`config.mk`:
```
export PLATFORM = asap7
export DESIGN_NAME = serial_parity_checker_v
export DESIGN_NICKNAME = d
export VERILOG_FILES = /design/src/rtl/serial_parity_pkg.sv /design/src/rtl/XOR2_gate_v.sv /design/src/rtl/serial_parity_checker_v.sv
export SDC_FILE = /design/constraint.sdc
export NUM_CORES = 1
export LEC_CHECK = 0
export ABC_AREA = 1
export BUFFER_PORTS_ARGS = -buffer_cell BUFx4_ASAP7_75t_R
export CORE_MARGIN = 2
export CORE_UTILIZATION = 54
export CORNER = BC
export CTS_CLUSTER_DIAMETER = 10
export CTS_CLUSTER_SIZE = 12
export DETAILED_ROUTE_END_ITERATION = 6
export PLACE_DENSITY_LB_ADDON = 0.15
export SLEW_MARGIN = 40
export SYNTH_ARGS = -nofsm -noshare
export SYNTH_HDL_FRONTEND = slang
export SYNTH_SLANG_ARGS = --single-unit
```
`constraint.sdc`:
```
# times in ps, capacitances in fF
create_clock -name i_clk -period 170 [get_ports i_clk]
set_clock_uncertainty 15 [all_clocks]
set_input_delay 8.5 -clock i_clk [delete_from_list [all_inputs] [get_ports i_clk]]
set_output_delay 8.5 -clock i_clk [all_outputs]
set_load 1 [all_outputs]
```
`src/rtl/serial_parity_pkg.sv`:
```
// Shared FSM state encoding and bit-counter sizing helper for the serial parity checker.
package serial_parity_pkg;

    typedef enum logic [1:0] {
        ST_IDLE   = 2'd0,
        ST_DATA   = 2'd1,
        ST_PARITY = 2'd2,
        ST_DONE   = 2'd3
    } state_t;

    // Bits needed to count 0..n inclusive.
    function automatic int unsigned cnt_width(input int unsigned n);
        return (n < 1) ? 1 : $clog2(n + 1);
    endfunction

endpackage

```
`src/rtl/XOR2_gate_v.sv`:
```
// Two-input XOR gate from the gate-level datapath library.
module XOR2_gate_v (
    input  logic i_a,
    input  logic i_b,
    output logic o_f
);

    assign o_f = i_a ^ i_b;

endmodule

```
`src/rtl/serial_parity_checker_v.sv`:
```
// Serial frame receiver: DATA_W data bits (LSB first) then one even-parity bit.
// Optional saturating parity-error counter when ERR_CNT_EN is defined.
module serial_parity_checker_v
    import serial_parity_pkg::*;
#(
    parameter int unsigned DATA_W    = 8,
    parameter int unsigned ERR_CNT_W = 8
) (
    input  logic              i_clk,
    input  logic              i_rst_n,
    input  logic              i_start,
    input  logic              i_valid,
    input  logic              i_bit,
    output logic              o_busy,
    output logic [DATA_W-1:0] o_data,
    output logic              o_done,
    output logic              o_par_err
`ifdef ERR_CNT_EN
    ,
    output logic [ERR_CNT_W-1:0] o_err_cnt
`endif
);

    localparam int unsigned CNT_W = cnt_width(DATA_W);

    if (DATA_W < 1 || DATA_W > 32 || ERR_CNT_W < 1) begin : g_bad_param
        $error("serial_parity_checker_v: illegal DATA_W or ERR_CNT_W");
    end

    state_t            state;
    logic [CNT_W-1:0]  cnt;
    logic [DATA_W-1:0] word;
    logic              acc;
    logic              acc_next;

    // acc_next doubles as the final parity verdict once the parity bit arrives.
    XOR2_gate_v u_acc_xor (
        .i_a (acc),
        .i_b (i_bit),
        .o_f (acc_next)
    );

    always_ff @(posedge i_clk or negedge i_rst_n) begin
        if (!i_rst_n) begin
            state     <= ST_IDLE;
            cnt       <= '0;
            word      <= '0;
            acc       <= 1'b0;
            o_busy    <= 1'b0;
            o_data    <= '0;
            o_done    <= 1'b0;
            o_par_err <= 1'b0;
        end else begin
            o_done <= 1'b0;
            case (state)
                ST_IDLE: begin
                    if (i_start) begin
                        state     <= ST_DATA;
                        o_busy    <= 1'b1;
                        cnt       <= '0;
                        word      <= '0;
                        acc       <= 1'b0;
                        o_par_err <= 1'b0;
                    end
                end
                ST_DATA: begin
                    if (i_valid) begin
                        for (int unsigned k = 0; k < DATA_W; k++) begin
                            if (cnt == CNT_W'(k)) begin
                                word[k] <= i_bit;
                            end
                        end
                        acc <= acc_next;
                        cnt <= cnt + CNT_W'(1);
                        if (cnt == CNT_W'(DATA_W - 1)) begin
                            state <= ST_PARITY;
                        end
                    end
                end
                ST_PARITY: begin
                    if (i_valid) begin
                        o_par_err <= acc_next;
                        o_data    <= word;
                        o_done    <= 1'b1;
                        state     <= ST_DONE;
                    end
                end
                ST_DONE: begin
                    o_busy <= 1'b0;
                    state  <= ST_IDLE;
                end
                default: state <= ST_IDLE;
            endcase
        end
    end

`ifdef ERR_CNT_EN
    // Counts on the same edge that registers the error, so it is current during o_done.
    always_ff @(posedge i_clk or negedge i_rst_n) begin
        if (!i_rst_n) begin
            o_err_cnt <= '0;
        end else if (state == ST_PARITY && i_valid && acc_next && o_err_cnt != '1) begin
            o_err_cnt <= o_err_cnt + ERR_CNT_W'(1);
        end
    end
`endif

endmodule

```
Yosys cells after proc, flatten, opt, wreduce, memory -nomap -nowiden
Index checks and enable logic that the tools add are counted.
{"block": "word_totals", "reg_bits": 26, "input_bits": 5, "output_inout_bits": 11, "elab_cells": 83}
{"block": "classes", "add_sub_neg": 1, "n_eq_ne": 21, "n_mux": 27, "bitwise": 1, "reduce_logical": 18}
{"op": "4-bit AND reduction", "n": 9}
{"op": "2-bit != test (second input constant)", "n": 11}
{"op": "4-bit by 3-bit equality test with 1-bit output (second input constant)", "n": 4}
{"op": "8-bit two-way mux", "n": 2}
{"op": "8-bit one-hot mux with 2 select lines", "n": 1}
{"op": "1-bit two-way mux", "n": 13}
{"op": "4-bit by 2-bit equality test with 1-bit output (second input constant)", "n": 2}
{"op": "2-bit two-way mux", "n": 4}
{"op": "4-bit two-way mux", "n": 2}
{"op": "2-bit one-hot mux with 4 select lines", "n": 1}
{"op": "4-bit one-hot mux with 2 select lines", "n": 1}
{"op": "1-bit one-hot mux with 2 select lines", "n": 3}
{"op": "3-bit AND reduction", "n": 2}
{"op": "2-bit nonzero test", "n": 3}
{"op": "4-bit by 1-bit adder with 4-bit output (second input constant)", "n": 1}
{"op": "2-bit equality test (second input constant)", "n": 2}
{"op": "4-bit by 1-bit equality test with 1-bit output (second input constant)", "n": 1}
{"op": "4-bit logical NOT", "n": 1}
{"op": "2-bit AND reduction", "n": 2}
{"op": "2-bit by 1-bit equality test with 1-bit output (second input constant)", "n": 1}
{"op": "2-bit logical NOT", "n": 1}
{"op": "1-bit XOR", "n": 1}

Depth between registers and ports, before layout
Gate-level depths: netlist (run 1).
{"block": "logic_depth", "ltp_word": 4, "mapped_depth": 8, "depth_no_buf": 6}

By module
From an unflattened synthesis (run 1), not the netlist that was laid out.
{"block": "hier_totals", "hier_cells": 154, "hier_area_um2": 22.380}
{"module": "serial_parity_checker_v", "instances": 1, "cells_per_inst": 153, "area_each_um2": 22.205}
{"module": "XOR2_gate_v", "instances": 1, "cells_per_inst": 1, "area_each_um2": 0.175}

Least setup slack after synthesis (run 1)
Ideal clock, no wire load.
{"block": "synth_path", "kind": "reg-to-reg", "start": "register state[0]", "end": "register word[0]", "setup_ps": 14.9, "t_arrival_ps": 155.8, "required_ps": 140.1, "path_slack_ps": -15.7, "path_stages_with_launch": 9, "cell_sequence": "DFFASRHQNx1 > BUFx6f > INVx6 > NAND2x2 > NOR2x2 > NOR2x2 > BUFx12f > NAND3x2 > NAND2x2"}
{"block": "synth_via", "elab_chain_cells": 3, "word_cells_on_any_way": 8}
{"element": "from (decl)", "line": "serial_parity_checker_v.sv:30", "text": "state_t state;"}
{"element": "from (signal assigned)", "line": "serial_parity_checker_v.sv:45", "text": "state <= ST_IDLE;"}
{"element": "from (signal assigned)", "line": "serial_parity_checker_v.sv:58", "text": "state <= ST_DATA;"}
{"element": "from (signal assigned)", "line": "serial_parity_checker_v.sv:76", "text": "state <= ST_PARITY;"}
{"element": "2-bit by 1-bit equality test with 1-bit output / 2-bit logical NOT (equally long branches)", "line": "serial_parity_checker_v.sv:55", "text": "case (state)"}
{"element": "2-bit != test (no line) / 2-bit nonzero test (equally long branches)"}
{"element": "4-bit AND reduction (no line)"}
{"element": "to (signal, indexed assignment)", "line": "serial_parity_checker_v.sv:70", "text": "word[k] <= i_bit;"}
{"element": "to (decl)", "line": "serial_parity_checker_v.sv:32", "text": "logic [DATA_W-1:0] word;"}
Parallel ways exist; a longest one is shown, timed or not.
A chain may end at the register's enable or synchronous reset.

Worst setup path in the final report (run 1)
{"block": "layout_path", "start": "register state[0]", "end": "register word[2]"}
The elaborated chain is that of the path after synthesis.

==> impl_metrics.tcl, run 1 <==
set metrics [dict create \
    status "finished with violations" \
    failed_checks "setup timing" \
    maximum_number_of_pins_on_one_net_before_global_route_repair 27 \
    synth.largest_area_cell "DFFASRHQNx1_ASAP7_75t_R" \
    gr-total-overflow 0 \
    fin_nets 252 \
    routed_wire_length_per_instance_um 1.490 \
    design_area_um2 32.97 \
    synth_compound_area_share_pct 21.23 \
    crit_path_cell_trace "INVx6, BUFx6f, AND3x1, BUFx6f, NAND3x2, NAND2x2" \
    maxCapViolCount 0 \
    register_area_um2 9.856 \
    syn_area_per_cell_um2 0.1470 \
    post_synth_xor_area_fraction_pct 1.914 \
    timing.max_slew.rel_slack_pct 73.77 \
    area_delta_synth_final_pct 31.15 \
    wirelength_m2_um 155 \
    vdd_ir_drop_max_mv 9.822 \
    hold_path.class "in2async" \
    number_of_global_route_vias_before_repair 1635 \
    y_dimension_of_the_die_um 10.82 \
    cp.buffers_inverters 3 \
    die_span_in_x_um 10.82 \
    initial_core_utilization_pct 57.47 \
    multi_input_comb_area_um2 13.31 \
    fmaxAchievable_mhz 5452 \
    setup_viol 25 \
    period_needed_ps 183.4 \
    vias 1661 \
    fp.dieArea_um2 117.1 \
    sequential_area_share_after_synthesis_pct 39.21 \
    slowest_cp_cell "DFFASRHQNx1_ASAP7_75t_R" \
    crit_type "reg2reg" \
    p_seq_share_pct 24.2 \
    globalplace.congestion 0.4980 \
    routed-wl-m4_um 32 \
    power_density_nw_per_um2 51660 \
    totalPowerFinal_mw 1.703 \
    setup.worst_path.end_class "flop" \
    cts_num_sinks 26 \
    final.period_utilization_pct 107.9 \
    clockBufferDepth 2 \
    post_synth_instance_area_um2 25.14 \
    critical_path_required_ps 180 \
    total_negative_setup_slack_ps -168.5 \
    clk_latency_ps 38 \
    numCtsBuffers 3 \
    cts_tree "built" \
    final_antenna_net_count 0 \
    sw_frac_of_total_pct 48.96 \
    timing_worst_slew_pin_value_ps 83.95 \
    synth_top_cells_by_area "DFFASRHQNx1_ASAP7_75t_R 39%, OAI21x1_ASAP7_75t_R 11%, NAND3x2_ASAP7_75t_R 9.3%" \
    post_synth_inst_count 171 \
    most_common_library_cell_in_the_layout_ignoring_fill_and_taps "INVx1_ASAP7_75t_R" \
    layout_common_cells "32 x INVx1_ASAP7_75t_R, 26 x DFFASRHQNx1_ASAP7_75t_R, 26 x TIEHIx1_ASAP7_75t_R, 23 x OAI21x1_ASAP7_75t_R, 19 x BUFx3_ASAP7_75t_R" \
    power.static_leakage_nw 17.11 \
    wl_m3_um 246 \
    synth_comb_area_leader "simple AND/OR/NAND/NOR gates" \
    postRouteWirelength_um 438 \
    yosys_warnings 1 \
    internal_dissipation_mw 0.8692 \
    postPlaceCellArea_um2 30.36 \
    synthAdderAreaFrac_pct 0 \
    number_of_design_rule_violations_left_after_detail_routing 0 \
    power.share.combinational_pct 69.9 \
    total_switching_power_mw 0.8338 \
    clock_power_share_pct 6.0 \
    place.detailed.hpwl_um 318.6 \
    viasPerCell 5.650 \
    share_of_the_core_filled_with_cells_pct 75.37 \
    final_max_slew_viol_count 0 \
    final_layout_size_suffix_gt1_share_pct 39.02 \
    detailedRoute.firstIterationViolations 27 \
    cts_root_buffer "BUFx2_ASAP7_75t_R" \
    setup_slack_ps -13.42 \
    fillers 213 \
    grt_pass1_wl_um 767 \
    crit_path_frequent_cell "BUFx6f_ASAP7_75t_R" \
    numPortBuffers 15 \
    firstDrtPassIters 4 \
    htreeDepth 1 \
    synth-seq-cells 26 \
    placeableCoreArea_um2 43.74 \
    globalRouteTotalUtil_pct 5.006 \
    largest_stage_delay_worst_path_ps 61 \
    hold_viol 0 \
    io-pin-count 16 \
    fp-row-count 24 \
    worstPathArrival_ps 194 \
    rsz_0062_raised_after_global_routing "true" \
    synth_cell_type_count 26 \
    worst-path-max-fanout 8 \
    clkSlewWorstSetupHoldPaths_ps 34 \
    diodes 0 \
    critical_path.startpoint_type "flop" \
    synth.top_cell.area_share_pct 39.21 \
    cpLargestDelayFamily "flip-flops" \
    synth_simple_gate_area_share_pct 27.03 \
    place_ws_ps -6.198 \
]
metrics by stage:
| step | hold WS, ps | cells |
|---|---|---|
| after floorplan | -23.40 | 196 |
| after global placement | 2.940 | 272 |
| after detailed placement | 2.957 | 272 |
| final | 2.195 | 294 |
| after CTS | 2.902 | 293 |
| after global routing | 1.890 | 294 |
power by group through the flow:
stage                     combinational, mW  sequential (mW)  clock, mW
after global placement                 1.05            0.412          0
final                                  1.19            0.412      0.102
after detailed placement               1.07            0.414          0
after floorplan                       0.854            0.397          0
after CTS                              1.16            0.403      0.103
after global routing                   1.24            0.418      0.109
path summary, 6_finish.rpt:
| path | start | to | slack [ps] | cells after the start |
|---|---|---|---|---|
| min in group i_clk | i_valid | acc | 4 | 5 |
| worst min register to register | o_busy | o_busy | 23 | 1 |
| max in group asynchronous | i_rst_n | o_busy | 118 | 4 |
| worst min-delay path | i_rst_n | o_data[5] | 2 | 4 |
| worst max-delay path | state[0] | word[2] | -13 | 6 |
| worst max register to register | state[0] | word[2] | -13 | 6 |
sequential cells by signal, indices dropped and copies added, names as in the netlist:
| register | flops |
|---|---|
| o_data | 8 |
| word | 8 |
| cnt | 4 |
| state | 2 |
| acc | 1 |
| o_busy | 1 |
| o_done | 1 |
| o_par_err | 1 |
cells in the mapped netlist:
cell type / n
XOR2x2_ASAP7_75t_R: 2
OAI21x1_ASAP7_75t_R: 23
BUFx12f_ASAP7_75t_R: 1
NAND3x1_ASAP7_75t_R: 1
INVx1_ASAP7_75t_R: 33
OR4x1_ASAP7_75t_R: 1
AND2x2_ASAP7_75t_R: 1
NOR2x1_ASAP7_75t_R: 13
INVx2_ASAP7_75t_R: 1
XNOR2x2_ASAP7_75t_R: 1
BUFx2_ASAP7_75t_R: 1
DFFASRHQNx1_ASAP7_75t_R: 26
BUFx3_ASAP7_75t_R: 2
OAI22x1_ASAP7_75t_R: 2
AO21x1_ASAP7_75t_R: 11
NAND2x1_ASAP7_75t_R: 12
TIEHIx1_ASAP7_75t_R: 1
BUFx4f_ASAP7_75t_R: 1
AOI21x1_ASAP7_75t_R: 12
NAND2x2_ASAP7_75t_R: 10
BUFx6f_ASAP7_75t_R: 2
AND3x1_ASAP7_75t_R: 2
INVx6_ASAP7_75t_R: 1
NAND3x2_ASAP7_75t_R: 8
NOR2x2_ASAP7_75t_R: 2
INVx4_ASAP7_75t_R: 1
what timing repair did:
action | 4_1_cts | 5_1_grt
endpoints found under the setup margin | 23 | 25
pin swaps | 10 | 6
gates cloned | 3 | 0
setup buffers | 5 | 2
gates resized for setup | 9 | 10
hold endpoints to repair | 34 | 0
hold buffers | 9 | 0
cells by family after synthesis:
logic type | after synthesis
DFF | 26
xor gates and xnor gates | 3
other | 1
buffers and inverters | 43
AOI/OAI and AO/OA | 48
and+or+nand+nor | 50
layer usage:
| layer | track usage [%] | share of wire (%) | up-vias |
|---|---|---|---|
| M1 | - | - | 648 |
| M2 | 10.44 | 35 | 930 |
| M3 | 11.19 | 56 | 73 |
| M4 | 1.522 | 7.3 | 10 |
| M5 | 0.7645 | 0.91 | 0 |
| M6 | 0 | 0 | 0 |
| M7 | 0 | 0 | - |
cell type report:
type	count	share of cell area [%]
sequential	26	29.90
tap	48	4.246
inverter	36	5.219
multi-input combinational	101	40.38
tie	26	3.450
clock inverter	1	0.2211
clock buffer	3	0.6634
timing repair buffer	53	15.92
tightest hold or removal path, cell delays in order:
cell               delay [ps]
BUFx2_ASAP7_75t_R          10
BUFx2_ASAP7_75t_R          11
BUFx4_ASAP7_75t_R          16
BUFx2_ASAP7_75t_R          40
Power figures use the tool's default switching activity.
==> run 2, diff against run 1 <==
--- a/config.mk
+++ b/config.mk
@@ -5,15 +5,14 @@
 export SDC_FILE = /design/constraint.sdc
 export NUM_CORES = 1
 export LEC_CHECK = 0
-export ABC_AREA = 1
 export BUFFER_PORTS_ARGS = -buffer_cell BUFx4_ASAP7_75t_R
-export CORE_MARGIN = 2
-export CORE_UTILIZATION = 54
+export CORE_UTILIZATION = 53
 export CORNER = BC
 export CTS_CLUSTER_DIAMETER = 10
 export CTS_CLUSTER_SIZE = 12
 export DETAILED_ROUTE_END_ITERATION = 6
 export PLACE_DENSITY_LB_ADDON = 0.15
+export REMOVE_ABC_BUFFERS = 1
 export SLEW_MARGIN = 40
 export SYNTH_ARGS = -nofsm -noshare
 export SYNTH_HDL_FRONTEND = slang
==> impl_metrics.tcl, run 2 <==
set metrics [dict create \
    status "finished with violations" \
    failed_checks "setup timing" \
    clkSlewWorstSetupHoldPaths_ps 31 \
    setup.worst_path.end_class "flop" \
    place_ws_ps -2.654 \
    synth_async_sr_flop_share_pct 100.0 \
    fillers 211 \
    fp.dieArea_um2 69.39 \
    slowest_cp_cell "DFFASRHQNx1_ASAP7_75t_R" \
    design_area_um2 27.40 \
    detailedRoute.firstIterationViolations 25 \
    syn_area_per_cell_um2 0.1435 \
    routed_wire_length_per_instance_um 1.550 \
    synth.top_cell.area_share_pct 46.40 \
    final_antenna_net_count 0 \
    numCtsBuffers 3 \
    placeableCoreArea_um2 38.90 \
    numPortBuffers 15 \
    synth.largest_area_cell "DFFASRHQNx1_ASAP7_75t_R" \
    stdcell_count 260 \
    sequential_area_share_after_synthesis_pct 46.40 \
    layout_common_cells "26 x DFFASRHQNx1_ASAP7_75t_R, 26 x TIEHIx1_ASAP7_75t_R, 20 x INVx1_ASAP7_75t_R, 15 x BUFx4_ASAP7_75t_R, 14 x BUFx3_ASAP7_75t_R" \
    area_delta_synth_final_pct 28.96 \
    place.detailed.hpwl_um 275.9 \
    vias 1626 \
    cts_num_sinks 26 \
    register_area_um2 9.856 \
    initial_core_utilization_pct 54.61 \
    number_of_global_route_vias_before_repair 1472 \
    leading_cell_type_by_number_of_instances_after_synthesis "DFFASRHQNx1_ASAP7_75t_R" \
    critical_path.startpoint_type "flop" \
    maxCapViolCount 0 \
    globalplace.congestion 0.5024 \
    worstPathArrival_ps 183 \
    maximum_number_of_pins_on_one_net_before_global_route_repair 27 \
    final.period_utilization_pct 102.6 \
    post_synth_instance_area_um2 21.24 \
    layout_top_registers "o_data: 8 flops, word: 8 flops, cnt: 4 flops" \
    cp.buffers_inverters 1 \
    post_synth_inst_count 148 \
    fin_nets 220 \
    period_needed_ps 174.4 \
    final_max_slew_viol_count 0 \
    share_of_the_core_filled_with_cells_pct 70.43 \
    number_of_design_rule_violations_left_after_detail_routing 0 \
    crit_type "reg2reg" \
    setup_slack_ps -4.376 \
    viasPerCell 6.254 \
    grt_pass1_wl_um 656 \
    critical_path_required_ps 179 \
    vdd_ir_drop_max_mv 12.20 \
    place.detailed.instances 235 \
    final_layout_size_suffix_gt1_share_pct 39.25 \
    gr-total-overflow 0 \
    cts_tree "built" \
    setup_viol 13 \
    y_dimension_of_the_die_um 8.330 \
    synth_cell_type_count 32 \
    power.static_leakage_nw 14.32 \
    totalPowerFinal_mw 1.243 \
    fmaxAchievable_mhz 5735 \
    setup.reg_to_reg.worst_slack_ps -4 \
    synth_top_cells_by_area "DFFASRHQNx1_ASAP7_75t_R 46%, NAND2x1_ASAP7_75t_R 5.4%, OA21x2_ASAP7_75t_R 5.3%" \
    netlist_top_cells_count "26 x DFFASRHQNx1_ASAP7_75t_R, 20 x INVx1_ASAP7_75t_R, 13 x NAND2x1_ASAP7_75t_R, 11 x OA21x2_ASAP7_75t_R, 9 x OA211x2_ASAP7_75t_R" \
    clockBufferDepth 2 \
    postPlaceCellArea_um2 25.15 \
    io-pin-count 16 \
    power_density_nw_per_um2 45360 \
    yosys_warnings 1 \
    rsz_0062_raised_after_global_routing "true" \
    timing.max_slew.rel_slack_pct 73.63 \
    hold_path.class "in2async" \
    clk_latency_ps 38 \
    cpLargestDelayFamily "flip-flops" \
    fp-row-count 23 \
    firstDrtPassIters 2 \
    largest_stage_delay_worst_path_ps 61 \
    worst-path-max-fanout 5 \
    crit_path_cell_trace "BUFx6f, OR3x1, OR4x1, OAI21x1" \
    multi_input_comb_area_um2 9.142 \
    diodes 0 \
    hold_viol 0 \
    most_frequently_used_flop_master_after_synthesis "DFFASRHQNx1_ASAP7_75t_R" \
    htreeDepth 1 \
    cts_root_buffer "BUFx2_ASAP7_75t_R" \
    timing_worst_slew_pin_value_ps 84.38 \
    postRouteWirelength_um 403 \
    globalRouteTotalUtil_pct 7.328 \
    synth-seq-cells 26 \
    die_span_in_x_um 8.330 \
]
-- run 2: cell count changes after synthesis, moves of 7 or more --
| cell | change |
|---|---|
| OAI21x1_ASAP7_75t_R | -18 |
| INVx1_ASAP7_75t_R | -13 |
| AOI21x1_ASAP7_75t_R | -12 |
| OA21x2_ASAP7_75t_R | +11 |
| NAND2x2_ASAP7_75t_R | -9 |
| OA211x2_ASAP7_75t_R | +9 |
| NAND3x2_ASAP7_75t_R | -8 |
| NOR2x1_ASAP7_75t_R | -8 |
| AND4x1_ASAP7_75t_R | +7 |
-- run 2: kinds of logic (layout without fill, tap and decap cells) --
group | count (synthesis) | in the layout | synth area share (%)
AND/OR/NAND/NOR | 46 | 46 | 20.80
AO/OA/AOI/OAI | 40 | 41 | 20.93
buffers and inverters | 34 | 74 | 10.91
flip-flops | 26 | 26 | 46.40
other | 1 | 26 | 0.2059
XOR/XNOR | 1 | 1 | 0.7550
-- run 2: per-stage QoR --
step	hold WS (ps)	TNS (ps)
global placement	2.731	-7.028
detailed placement	2.641	-16.97
finish	3.471	-29.19
floorplan	-23.40	-306.3
global route	3.432	-98.07
CTS	3.739	-18.41
-- run 2: where the power goes --
part	switching [mW]	total (mW)	internal, mW
sequential	0.0755	0.433	0.357
clock	0.0686	0.119	0.0508
combinational	0.307	0.690	0.383
total	0.451	1.24	0.792
-- run 2: area by class of cell --
class	instances	area share, %
Tap cell	46	4.896
Sequential cell	26	35.98
Timing Repair inverter	3	0.7451
Tie cell	26	4.151
Multi-Input combinational cell	88	33.37
Clock buffer	4	1.437
Timing Repair Buffer	44	15.38
Inverter	23	4.045
-- run 2: per-layer routing --
metal	wire [µm]	vias to the layer above	part of all wire [%]	global-route usage [%]
M2	153	913	38	16.11
M7	0	-	0	0
M3	217	84	54	15.94
M6	0	0	0	0
M5	8	0	2.0	1.715
M4	24	15	6.0	1.815
M1	-	614	-	-
-- run 2: repair_timing --
item                                   CTS  global route
gates cloned                             2             2
setup buffers                            6             1
setup endpoints to repair               16            19
gates resized for setup                  4             1
hold buffers                            10             0
endpoints found under the hold margin   35             0
pin swaps                                3             2
-- run 2: worst paths after layout --
kind,start,depth (start not counted),endpoint
min in group i_clk,i_start,5,cnt[1]
hold / removal,i_rst_n,4,o_data[3]
max in group asynchronous,i_rst_n,4,o_data[6]
hold reg to reg,word[5],1,word[5]
setup reg to reg,state[0],4,word[2]
setup / recovery,state[0],4,word[2]
-- run 2: worst register-to-register path: stages (launching register included) --
cell and delay [ps]:
DFFASRHQNx1_ASAP7_75t_R 61, BUFx6f_ASAP7_75t_R 21, OR3x1_ASAP7_75t_R 26, OR4x1_ASAP7_75t_R 31, OAI21x1_ASAP7_75t_R 7
==> run 3, diff against run 2 <==
--- a/config.mk
+++ b/config.mk
@@ -5,8 +5,9 @@
 export SDC_FILE = /design/constraint.sdc
 export NUM_CORES = 1
 export LEC_CHECK = 0
+export ABC_AREA = 1
 export BUFFER_PORTS_ARGS = -buffer_cell BUFx4_ASAP7_75t_R
-export CORE_UTILIZATION = 53
+export CORE_UTILIZATION = 54
 export CORNER = BC
 export CTS_CLUSTER_DIAMETER = 10
 export CTS_CLUSTER_SIZE = 12
==> impl_metrics.tcl, run 3 (synthesis results as in run 1) <==
set metrics [dict create \
    clkSlewWorstSetupHoldPaths_ps 30 \
    critical_path_required_ps 179 \
    multi_input_comb_area_um2 12.74 \
    postRouteWirelength_um 409 \
    worst_r2r_startpoint "state[0]" \
    worstPathArrival_ps 187 \
    final_layout_size_suffix_gt1_share_pct 34.57 \
    viasPerCell 5.447 \
    cts_root_buffer "BUFx2_ASAP7_75t_R" \
    detailedRoute.firstIterationViolations 45 \
    clockBufferDepth 2 \
    setup_slack_ps -8.287 \
    period_needed_ps 178.3 \
    cts_num_sinks 26 \
    most_common_library_cell_in_the_layout_ignoring_fill_and_taps "INVx1_ASAP7_75t_R" \
    firstDrtPassIters 2 \
    maximum_number_of_pins_on_one_net_before_global_route_repair 27 \
    gr-total-overflow 0 \
    layout_top_registers "o_data: 8 flops, word: 8 flops, cnt: 4 flops" \
    status "finished with violations" \
    place.detailed.hpwl_um 319.5 \
    fp-row-count 24 \
    hold_path.class "in2reg" \
    fillers 221 \
    final_max_slew_viol_count 0 \
    setup.reg_to_reg.worst_slack_ps -8 \
    setup_viol 14 \
    crit_type "reg2reg" \
    vias 1585 \
    final.period_utilization_pct 104.9 \
    failed_checks "hold timing, setup timing" \
    power_density_nw_per_um2 51750 \
    timing.max_slew.rel_slack_pct 72.83 \
    numCtsBuffers 3 \
    maxCapViolCount 0 \
    startpoint "state[0]" \
    hold_viol 3 \
    worst-path-max-fanout 6 \
    share_of_the_core_filled_with_cells_pct 73.77 \
    crit_end "word[2]" \
    die_span_in_x_um 8.822 \
    routed_wire_length_per_instance_um 1.405 \
    number_of_global_route_vias_before_repair 1653 \
    fin_nets 250 \
    timing_worst_slew_pin_value_ps 86.93 \
    vdd_ir_drop_max_mv 10.68 \
    io-pin-count 16 \
    cts_hold_buf 6 \
    totalPowerFinal_mw 1.670 \
    htreeDepth 1 \
    clk_latency_ps 37 \
    diodes 0 \
    globalplace.congestion 0.4862 \
    final_antenna_net_count 0 \
    area_delta_synth_final_pct 28.36 \
    cts_tree "built" \
    timing.hold.ws_ps -19.13 \
    crit-reg2reg-capture "word[2]" \
    critical_path.startpoint_type "flop" \
    setup.worst_path.end_class "flop" \
    grt_pass1_wl_um 735 \
    rsz_0062_raised_after_global_routing "true" \
    initial_core_utilization_pct 57.47 \
    placeableCoreArea_um2 43.74 \
    fp.dieArea_um2 77.83 \
    power.static_leakage_nw 16.69 \
    worstRegToRegCells 7 \
    numPortBuffers 15 \
    register_area_um2 9.856 \
    y_dimension_of_the_die_um 8.822 \
    fmaxAchievable_mhz 5609 \
    layout_common_cells "33 x INVx1_ASAP7_75t_R, 26 x DFFASRHQNx1_ASAP7_75t_R, 26 x TIEHIx1_ASAP7_75t_R, 23 x OAI21x1_ASAP7_75t_R, 20 x BUFx3_ASAP7_75t_R" \
    number_of_design_rule_violations_left_after_detail_routing 0 \
    globalRouteTotalUtil_pct 7.374 \
    place_ws_ps -5.823 \
]
[run 3: final cells by class]
class / instances / area share, %
clock buffer: 3 / 0.6778
inverter: 36 / 5.468
multi-input combinational: 101 / 39.49
sequential: 26 / 30.55
tap: 48 / 4.338
tie: 26 / 3.525
timing repair buffer: 51 / 15.95
[run 3: worst min path at each step]
stage,startpoint,end,slack [ps],depth (start not counted)
floorplan,i_rst_n,acc,-23,0
global placement,i_rst_n,cnt[3],2,1
detailed placement,i_rst_n,cnt[3],2,1
CTS,i_valid,acc,-20,3
global route,i_valid,cnt[3],-21,3
finish,i_valid,acc,-19,3
[run 3: layer usage]
metal  vias up  wire (µm)  track usage (%)
M6           0          0                0
M1         642          -                -
M7           -          0                0
M5           0          9            2.171
M3          47        229            16.39
M4          11         24            1.703
M2         885        147            15.26
[run 3: what timing repair did]
action                                 CTS  global route
setup buffers                            4             0
cloned                                   2             1
endpoints found under the hold margin   33             4
resized for setup                       10             1
pin swaps                               13             6
setup endpoints to repair               21            23
[run 3: where the power goes]
| part | total [mW] | internal [mW] | leakage [nW] | switching (mW) |
|---|---|---|---|---|
| clock | 0.0895 | 0.0243 | 0.130 | 0.0651 |
| sequential | 0.399 | 0.332 | 2.78 | 0.0672 |
| combinational | 1.18 | 0.509 | 13.8 | 0.672 |
[run 3: per-stage QoR]
step           instances  area (µm²)  setup TNS, ps
3_3_place_gp         275       30.60         -9.130
5_1_grt              291       32.27         -153.0
6_report             291       32.27         -52.82
3_5_place_dp         275       30.60         -35.45
2_1_floorplan        189       25.31         -978.6
4_1_cts              290       32.18         -51.82
[run 3: worst max-delay path: stages (launching register included)]
cell and delay (ps):
DFFASRHQNx1_ASAP7_75t_R 59, INVx6_ASAP7_75t_R 12, NAND2x2_ASAP7_75t_R 14, NOR2x2_ASAP7_75t_R 10
NOR2x2_ASAP7_75t_R 12, BUFx6f_ASAP7_75t_R 22, NAND3x2_ASAP7_75t_R 10, NAND2x2_ASAP7_75t_R 9
